**config.mk**
```make
export PLATFORM = asap7
export DESIGN_NAME = magnitude_scheduler
export DESIGN_NICKNAME = d
export VERILOG_FILES = /design/src/rtl/magnitude_sched_pkg.sv /design/src/rtl/magnitude.sv /design/src/rtl/magnitude_rr_arbiter.sv /design/src/rtl/magnitude_scheduler.sv
export SDC_FILE = /design/constraint.sdc
export NUM_CORES = 2
export LEC_CHECK = 0
export ABC_AREA = 1
export BUFFER_PORTS_ARGS = -buffer_cell BUFx2_ASAP7_75t_R
export CORE_ASPECT_RATIO = 2
export CORE_UTILIZATION = 45
export CORNER = TC
export DETAILED_ROUTE_END_ITERATION = 7
export PLACE_DENSITY_LB_ADDON = 0.05
export SYNTH_ARGS = -nofsm -noshare
export SYNTH_HDL_FRONTEND = slang
export SYNTH_SLANG_ARGS = --single-unit
```
**constraint.sdc**
```tcl
# times in ps, capacitances in fF
create_clock -name clk -period 13440 [get_ports clk]
set_input_delay 672 -clock clk [delete_from_list [all_inputs] [get_ports clk]]
set_output_delay 672 -clock clk [all_outputs]
set_load 0.5 [all_outputs]
```
**src/rtl/magnitude_sched_pkg.sv**
```systemverilog
// Shared types and helpers for the magnitude scheduler and its arbiter.
package magnitude_sched_pkg;

    typedef enum logic [1:0] {IDLE, SETTLE, RESP} state_t;

    // Index width that never collapses to zero bits for n <= 1.
    function automatic int id_width(input int n);
        return (n < 2) ? 1 : $clog2(n);
    endfunction

endpackage

```
**src/rtl/magnitude.sv**
```systemverilog
// Combinational vectoring-mode CORDIC magnitude, gain-compensated, truncating.
// Inputs are signed, output is the unsigned magnitude in the same Q format.
module magnitude #(
    parameter int WIDTH           = 17,
    parameter int FRACTIONAL_BITS = 12,
    parameter int ITERATIONS      = 16
) (
    input  logic signed [WIDTH-1:0] x,
    input  logic signed [WIDTH-1:0] y,
    output logic        [WIDTH-1:0] out
);

    localparam int  G    = 4;
    localparam int  IW   = WIDTH + 2 + G;
    localparam int  KB   = FRACTIONAL_BITS + 4;
    localparam real KR   = 0.6072529350088813 * (2.0 ** KB);
    localparam int  KINV = int'(KR);

    logic signed [IW-1:0]    xs, ys, xt;
    logic        [IW+KB-1:0] prod;

    // Guard bits keep the per-iteration truncation well below one output LSB.
    always_comb begin
        xs = {{(IW-WIDTH){x[WIDTH-1]}}, x} <<< G;
        ys = {{(IW-WIDTH){y[WIDTH-1]}}, y} <<< G;
        xt = '0;
        if (xs[IW-1]) xs = -xs;
        for (int i = 0; i < ITERATIONS; i++) begin
            xt = xs;
            if (!ys[IW-1]) begin
                xs = xs + (ys >>> i);
                ys = ys - (xt >>> i);
            end else begin
                xs = xs - (ys >>> i);
                ys = ys + (xt >>> i);
            end
        end
        prod = (IW+KB)'($unsigned(xs)) * (IW+KB)'(KINV);
    end

    assign out = WIDTH'(prod >> (KB + G));

endmodule

```
**src/rtl/magnitude_rr_arbiter.sv**
```systemverilog
// Combinational round-robin arbiter: first asserted req at or above ptr, wrapping.
module magnitude_rr_arbiter import magnitude_sched_pkg::*; #(
    parameter  int NUM_REQ = 3,
    localparam int ID_W    = id_width(NUM_REQ)
) (
    input  logic [NUM_REQ-1:0] req,
    input  logic [ID_W-1:0]    ptr,
    input  logic               en,
    output logic [NUM_REQ-1:0] gnt,
    output logic [ID_W-1:0]    gnt_idx
);

    logic found;
    int   k;

    always_comb begin
        gnt     = '0;
        gnt_idx = '0;
        found   = 1'b0;
        k       = 0;
        for (int i = 0; i < NUM_REQ; i++) begin
            k = (int'(ptr) + i) % NUM_REQ;
            if (en && !found && req[k]) begin
                found   = 1'b1;
                gnt[k]  = 1'b1;
                gnt_idx = ID_W'(k);
            end
        end
    end

endmodule

```
**src/rtl/magnitude_scheduler.sv**
```systemverilog
// Time-shares one combinational magnitude CORDIC between NUM_REQ requesters,
// round-robin, with held operands and an ID-tagged valid/ready response.
module magnitude_scheduler import magnitude_sched_pkg::*; #(
    parameter  int WIDTH           = 17,
    parameter  int FRACTIONAL_BITS = 12,
    parameter  int ITERATIONS      = 16,
    parameter  int NUM_REQ         = 3,
    parameter  int SETTLE_CYCLES   = 2,
    localparam int ID_W            = id_width(NUM_REQ)
) (
    input  logic                           clk,
    input  logic                           rst,
    input  logic [NUM_REQ-1:0]             req_valid,
    output logic [NUM_REQ-1:0]             req_ready,
    input  logic [NUM_REQ-1:0][WIDTH-1:0]  req_x,
    input  logic [NUM_REQ-1:0][WIDTH-1:0]  req_y,
    output logic                           resp_valid,
    input  logic                           resp_ready,
    output logic [WIDTH-1:0]               resp_mag,
    output logic [ID_W-1:0]                resp_id,
    output logic                           busy
);

    localparam int CNT_W = id_width(SETTLE_CYCLES);

    state_t             state;
    logic [ID_W-1:0]    rr_ptr, id_reg, gnt_idx;
    logic [CNT_W-1:0]   cnt;
    logic [WIDTH-1:0]   x_reg, y_reg, mag_out;
    logic [NUM_REQ-1:0] gnt;

    // Grants only from IDLE; rst gating keeps req_ready low while reset is held.
    magnitude_rr_arbiter #(.NUM_REQ(NUM_REQ)) u_arb (
        .req     (req_valid),
        .ptr     (rr_ptr),
        .en      ((state == IDLE) && !rst),
        .gnt     (gnt),
        .gnt_idx (gnt_idx)
    );

    // Multicycle path: x_reg/y_reg -> resp_mag is allowed SETTLE_CYCLES clocks;
    // the operands never change between accept and the sampling edge.
    magnitude #(
        .WIDTH           (WIDTH),
        .FRACTIONAL_BITS (FRACTIONAL_BITS),
        .ITERATIONS      (ITERATIONS)
    ) u_mag (
        .x   (x_reg),
        .y   (y_reg),
        .out (mag_out)
    );

    assign req_ready = gnt;
    assign busy      = (state != IDLE);

    always_ff @(posedge clk or posedge rst) begin
        if (rst) begin
            state      <= IDLE;
            rr_ptr     <= '0;
            cnt        <= '0;
            x_reg      <= '0;
            y_reg      <= '0;
            id_reg     <= '0;
            resp_valid <= 1'b0;
            resp_mag   <= '0;
            resp_id    <= '0;
        end else begin
            case (state)
                IDLE: if (|gnt) begin
                    x_reg  <= req_x[gnt_idx];
                    y_reg  <= req_y[gnt_idx];
                    id_reg <= gnt_idx;
                    rr_ptr <= (gnt_idx == ID_W'(NUM_REQ-1)) ? '0 : gnt_idx + ID_W'(1);
                    cnt    <= CNT_W'(SETTLE_CYCLES-1);
                    state  <= SETTLE;
                end
                SETTLE: if (cnt == '0) begin
                    resp_mag   <= mag_out;
                    resp_id    <= id_reg;
                    resp_valid <= 1'b1;
                    state      <= RESP;
                end else begin
                    cnt <= cnt - CNT_W'(1);
                end
                RESP: if (resp_ready) begin
                    resp_valid <= 1'b0;
                    state      <= IDLE;
                end
                default: state <= IDLE;
            endcase
        end
    end

endmodule

```
# Word level (Yosys, flattened, before mapping)
# Cells that the tools add are included.
classes:
  eq_ne: 6
  n_reduce_logical: 22
  bitwise: 3
  mul: 1
  n_mux: 70
  div: 3
  addsub: 66
  magnitude_cmp: 7
op_table:
  columns: ["operator", "count"]
  rows:
  - ["$mux 23", 32]
  - ["$ge 32x1->1 const B", 3]
  - ["$lt 32x4->1 const B", 3]
  - ["$add 23x21->23", 3]
  - ["$sub 23x21->23", 3]
  - ["$bmux 17 s2", 2]
  - ["$mod 32x3->32 const B", 2]
  - ["$add 23x10->23", 2]
  - ["$add 23x11->23", 2]
  - ["$add 23x12->23", 2]
  - ["$add 23x13->23", 2]
  - ["$add 23x14->23", 2]
  - ["$add 23x15->23", 2]
  - ["$add 23x16->23", 2]
  - ["$add 23x17->23", 2]
  - ["$add 23x18->23", 2]
  - ["$add 23x19->23", 2]
  - ["$add 23x20->23", 2]
  - ["$add 23x22->23", 2]
  - ["$add 23x9->23", 2]
  - ["$sub 23x10->23", 2]
  - ["$sub 23x11->23", 2]
  - ["$sub 23x12->23", 2]
  - ["$sub 23x13->23", 2]
  - ["other kinds (41)", 96]
word_totals:
  word_cells: 187
  out_inout_bits: 24
  inputBits: 108
  regBits: 61

# Logic depth before layout (Yosys ltp)
logic_depth:
  word_depth: 35
  depth_mapped: 261

# Modules after synthesis
# A second synthesis with hierarchy kept.
hier_totals:
  hier_cells: 12055
  hier_area_um2: 1319.884
by_module_without_submodules:
  columns: ["module", "area_per_inst_um2", "seq_area_each_um2", "instances", "cells_each"]
  rows:
  - ["magnitude", 1253.924, 0.000, 1, 11552]
  - ["magnitude_scheduler", 61.600, 23.124, 1, 459]
  - ["magnitude_rr_arbiter", 4.359, 0.000, 1, 44]

# Least setup slack after synthesis
# Ideal clock, no wire load.
synth_path:
  kind: "register -> register"
  startpoint: "reg x_reg[1]"
  endpoint: "reg resp_mag[16]"
  n_path_buf: 18
  arrival_ps: 5986.6
  slack_ps: 7428.0
  stages_incl_launch_ff: 245
  cell_sequence: "DFFASRHQNx1 > NAND2x2 > NOR2x2 > AOI21x1 > NOR2x1 > AOI21x1 > OAI21x1 > NAND2x1 > NOR2x2 > NAND2x1 > NOR3x1 > OAI21x1 > AOI21x1 > BUFx6f > NOR3x1 > NOR2x1 > FAx1 > NAND3x1 > [209 not listed] > FAx1 > INVx1 > FAx1 > INVx1 > FAx1 > NOR2x1 > NOR2x1 > AND2x2 > AOI21x1 > OAI21x1 > AOI21x1 > OAI21x1 > AOI21x1 > INVx1 > AND2x2 > OAI21x1 > XOR2x1 > OAI21x1"
synth_between:
  elab_chain_len: 35
  word_cells_on_any_way: 95
  classes_between: "add/sub (62); mul (1); mux (32)"
synth_lines:
  columns: ["element", "line", "text"]
  rows:
  - ["from (decl)", "magnitude_scheduler.sv:29", "logic [WIDTH-1:0] x_reg, y_reg, mag_out;"]
  - ["from (signal assigned)", "magnitude_scheduler.sv:70", "x_reg <= req_x[gnt_idx];"]
  - ["$neg 21->23", "magnitude.sv:27", "if (xs[IW-1]) xs = -xs;"]
  - ["$mux 23 (*)", "magnitude.sv:27", null]
  - ["$sub 21x23->23 (tied with other cells)", "magnitude.sv:32", "ys = ys - (xt >>> i);"]
  - ["$mux 23", "magnitude.sv:30", "if (!ys[IW-1]) begin"]
  - ["$add 23x22->23 (tied with other cells)", "magnitude.sv:31", "xs = xs + (ys >>> i);"]
  - ["$mux 23", "magnitude.sv:30", null]
  - ["$sub 23x21->23 (tied with other cells)", "magnitude.sv:32", null]
  - ["$mux 23", "magnitude.sv:30", null]
  - ["[19 not listed]", null, null]
  - ["$mux 23", "magnitude.sv:30", null]
  - ["$add 23x10->23 (tied with other cells)", "magnitude.sv:31", null]
  - ["$mux 23", "magnitude.sv:30", null]
  - ["$add 23x9->23 (tied with other cells)", "magnitude.sv:31", null]
  - ["$mux 23", "magnitude.sv:30", null]
  - ["$add 23x8->23 or $sub 23x8->23 (tied branches)", "magnitude.sv:31, magnitude.sv:34", null]
  - ["$mux 23 (*)", "magnitude.sv:30", null]
  - ["$mul 23x16->37 (*)", "magnitude.sv:38", "prod = (IW+KB)'($unsigned(xs)) * (IW+KB)'(KINV);"]
  - ["to (signal assigned)", "magnitude_scheduler.sv:78", "resp_mag <= mag_out;"]
  - ["to (decl)", "magnitude_scheduler.sv:19", "output logic [WIDTH-1:0] resp_mag,"]
# Every way passes the cells marked *; elsewhere a longest branch is shown, timed or not.
# A chain may end at the register's enable or synchronous reset.

# Worst setup path in the final report
layout_path:
  startpoint: "reg x_reg[16]"
  endpoint: "reg resp_mag[16]"
layout_between:
  elab_chain_len: 35
  word_cells_on_any_way: 95
  classes_between: "add/sub (62); mul (1); mux (32)"
layout_lines:
  columns: ["element", "line"]
  rows:
  - ["$neg 21->23", "magnitude.sv:27"]
  - ["$mux 23 (*)", "magnitude.sv:27"]
  - ["$add 23x21->23 (tied with other cells)", "magnitude.sv:31, magnitude.sv:35"]
  - ["$mux 23", "magnitude.sv:30"]
  - ["$sub 23x22->23 (tied with other cells)", "magnitude.sv:32"]
  - ["$mux 23", "magnitude.sv:30"]
  - ["$add 23x21->23 (tied with other cells)", "magnitude.sv:31"]
  - ["$mux 23", "magnitude.sv:30"]
  - ["[19 not listed]", null]
  - ["$mux 23", "magnitude.sv:30"]
  - ["$add 23x10->23 (tied with other cells)", "magnitude.sv:31"]
  - ["$mux 23", "magnitude.sv:30"]
  - ["$add 23x9->23 (tied with other cells)", "magnitude.sv:31"]
  - ["$mux 23", "magnitude.sv:30"]
  - ["$add 23x8->23 or $sub 23x8->23 (tied branches)", "magnitude.sv:31, magnitude.sv:34"]
  - ["$mux 23 (*)", "magnitude.sv:30"]
  - ["$mul 23x16->37 (*)", "magnitude.sv:38"]
# Marked as above.

==> impl_metrics.ini <==
[timing]
worst_pin_slew_ps = 245.3
finalCritPeriodShare_pct = 54.91
drv_slew = 0
slew_headroom_pct = 23.35
grt_setup_unrepaired = false
period_minus_slack_ps = 7380
fin_tns_setup_ps = 0
final-hold-violation-count = 0
fmax_mhz = 135.5
setup_viol = 0
skew_ps = 3.723

[setup_path]
path_class = register to register
critPathArrivalTime_ps = 7406
cp_slowest_stage_delay_ps = 125
cp_max_fo = 34
cp_common_cell = OAI21x1
cp-start-kind = register
worstPathRequired_ps = 13467
critical_path.slowest_cell = DFFASRHQNx1
end_kind = register

[synth]
synth-seq-cells = 60
synthCells = 11800
yosysWarningCount = 1
syn_area_per_cell_sq_um = 0.1093
synth_area_sq_um = 1290
synth-seq-area-share_pct = 1.763
postSynth.asyncResetShare_pct = 100.0
synthDistinctLibCells = 66
ys.flop_type = DFFASRHQNx1

[drt]
vias = 92540
drt_iter0_markers = 968
wl_m2_um = 13580
vias_per_cell = 7.359
postRouteAntennaNets = 0
finalWirelength_um = 31390
firstDrtPassIters = 4
wl_m4_um = 1481
drc = 0
wl_per_cell_um = 2.497
m3_length_um = 16200

[finish]
seq_area_sq_um = 22.74
fill_cells = 16390
drive_gt1_share_pct = 25.98
nets = 12170
layout.cells.most_common_list = 1,728 x INVx1, 1,456 x NAND2x1, 1,410 x NOR2x1
multi_input_area_sq_um = 1142
diodes = 0
syn_to_final_growth_pct = 0.8510
final_common_cell = INVx1

[cts]
root_buffer = BUFx16f
cts_setup_buffers = 0
clock-sinks = 60
cts_resized = 0
cts_hold_buffers = 0
clk_latency_ps = 50
cts_buffers = 9
htreeDepth = 3
cts_tree = built
clkTransAtPathRegs_ps = 11
cts.path.max_buffers = 2

[global_route]
grt_usage_pct = 11.99
grt_pass1_vias = 83990
grt_pass1_wl_um = 47730
grt_max_degree = 62
grt.overflow.total = 0

[outcome]
status = complete, no violations

[floorplan]
ios = 132
core-area_sq_um = 2858
die_h_um = 77.71
core.rowCount = 280
die_area_sq_um = 3097
start_util_pct = 45.14
die_w_um = 39.86

[placement]
port_buffers = 131
hpwl_um = 28510
gp_congestion = 0.6061

[job]
maxCapViolCount = 0

[hold_path]
hold_class = register to register
==> path summary, 6_finish.rpt <==
check                      startpoint            to  slack [ps]  depth (start not counted)
max                         x_reg[16]  resp_mag[16]        6060                        212
min                        resp_valid    resp_valid          57                          1
max reg2reg                 x_reg[16]  resp_mag[16]        6060                        212
min reg2reg                resp_valid    resp_valid          57                          1
max in group asynchronous         rst      x_reg[2]       12700                          3
min in group asynchronous         rst    resp_id[0]         675                          3
==> cells by family after synthesis <==
kind of cell             Yosys count  share of synthesized area, %
buffers and inverters           2224                         9.674
AO/OA/AOI/OAI                   3246                         28.79
XOR/XNOR                        1311                         16.35
AND/OR/NAND/NOR                 4708                         39.73
other                              1                      0.003391
adder cells (fa/ha/maj)          254                         3.700
flip-flops                        60                         1.763
==> stage by stage <==
stage | cells | instance area (sq um) | utilization [%] | worst slack, ps | hold WS (ps)
after floorplan | 11860 | 1292 | - | 7428 | 55.09
after global placement | 12560 | 1297 | 45.39 | 6185 | 57.32
after detailed placement | 12560 | 1297 | 45.39 | 6119 | 57.61
after CTS | 12570 | 1301 | 45.52 | 6109 | 57.45
after global routing | 12570 | 1301 | 45.52 | 5736 | 58.18
final | 12570 | 1301 | 45.52 | 6060 | 57.26
==> per-layer routing <==
| layer | global-route usage, % | up-vias | share of wire, % |
|---|---|---|---|
| M2 | 30.30 | 52480 | 43 |
| M6 | 0 | 0 | 0 |
| M5 | 0.3695 | 0 | 0.43 |
| M3 | 25.77 | 2783 | 52 |
| M1 | - | 37160 | - |
| M7 | 0 | - | 0 |
| M4 | 0.9875 | 121 | 4.7 |
==> synth_stat cells, drive strengths merged (24+ instances only) <==
cell type	instances	area (sq um)
INV	2069	97.74
NAND2	1782	174.9
NOR2	1650	158.3
OAI21	1349	157.3
AOI21	1295	151.0
XOR2	1165	187.3
NAND3	539	91.17
AO21	310	27.72
AND2	307	28.55
NOR3	266	44.24
OA21	198	20.21
FA	191	38.99
BUF	155	27.03
XNOR2	146	23.56
AND3	85	7.567
MAJ	63	8.733
DFFASRHQN	60	22.74
OR3	33	2.931
AOI211	27	4.724
OA22	27	3.937
OR2	24	2.274
==> area by class of cell <==
class	instances	share of cell area (%)
Clock inverter	2	0.01345
Sequential cell	60	1.749
Clock buffer	13	0.2746
Tie cell	60	0.2018
Inverter	2069	7.516
Multi-Input combinational cell	9519	87.81
Tap cell	701	1.571
Timing Repair Buffer	150	0.8619
==> critical path: cells and delay by family (launching register included) <==
| kind | cells | cell delay [ps] |
|---|---|---|
| AND/OR/NAND/NOR | 93 | 2759 |
| AO/OA/AOI/OAI | 58 | 1594 |
| XOR/XNOR | 25 | 1354 |
| buffers and inverters | 23 | 640 |
| adder cells (fa/ha/maj) | 13 | 586 |
| flip-flops | 1 | 125 |
Power is left out: the tool's default activity adds up to more than one toggle a clock period on the data nets, which glitch-free logic cannot reach.
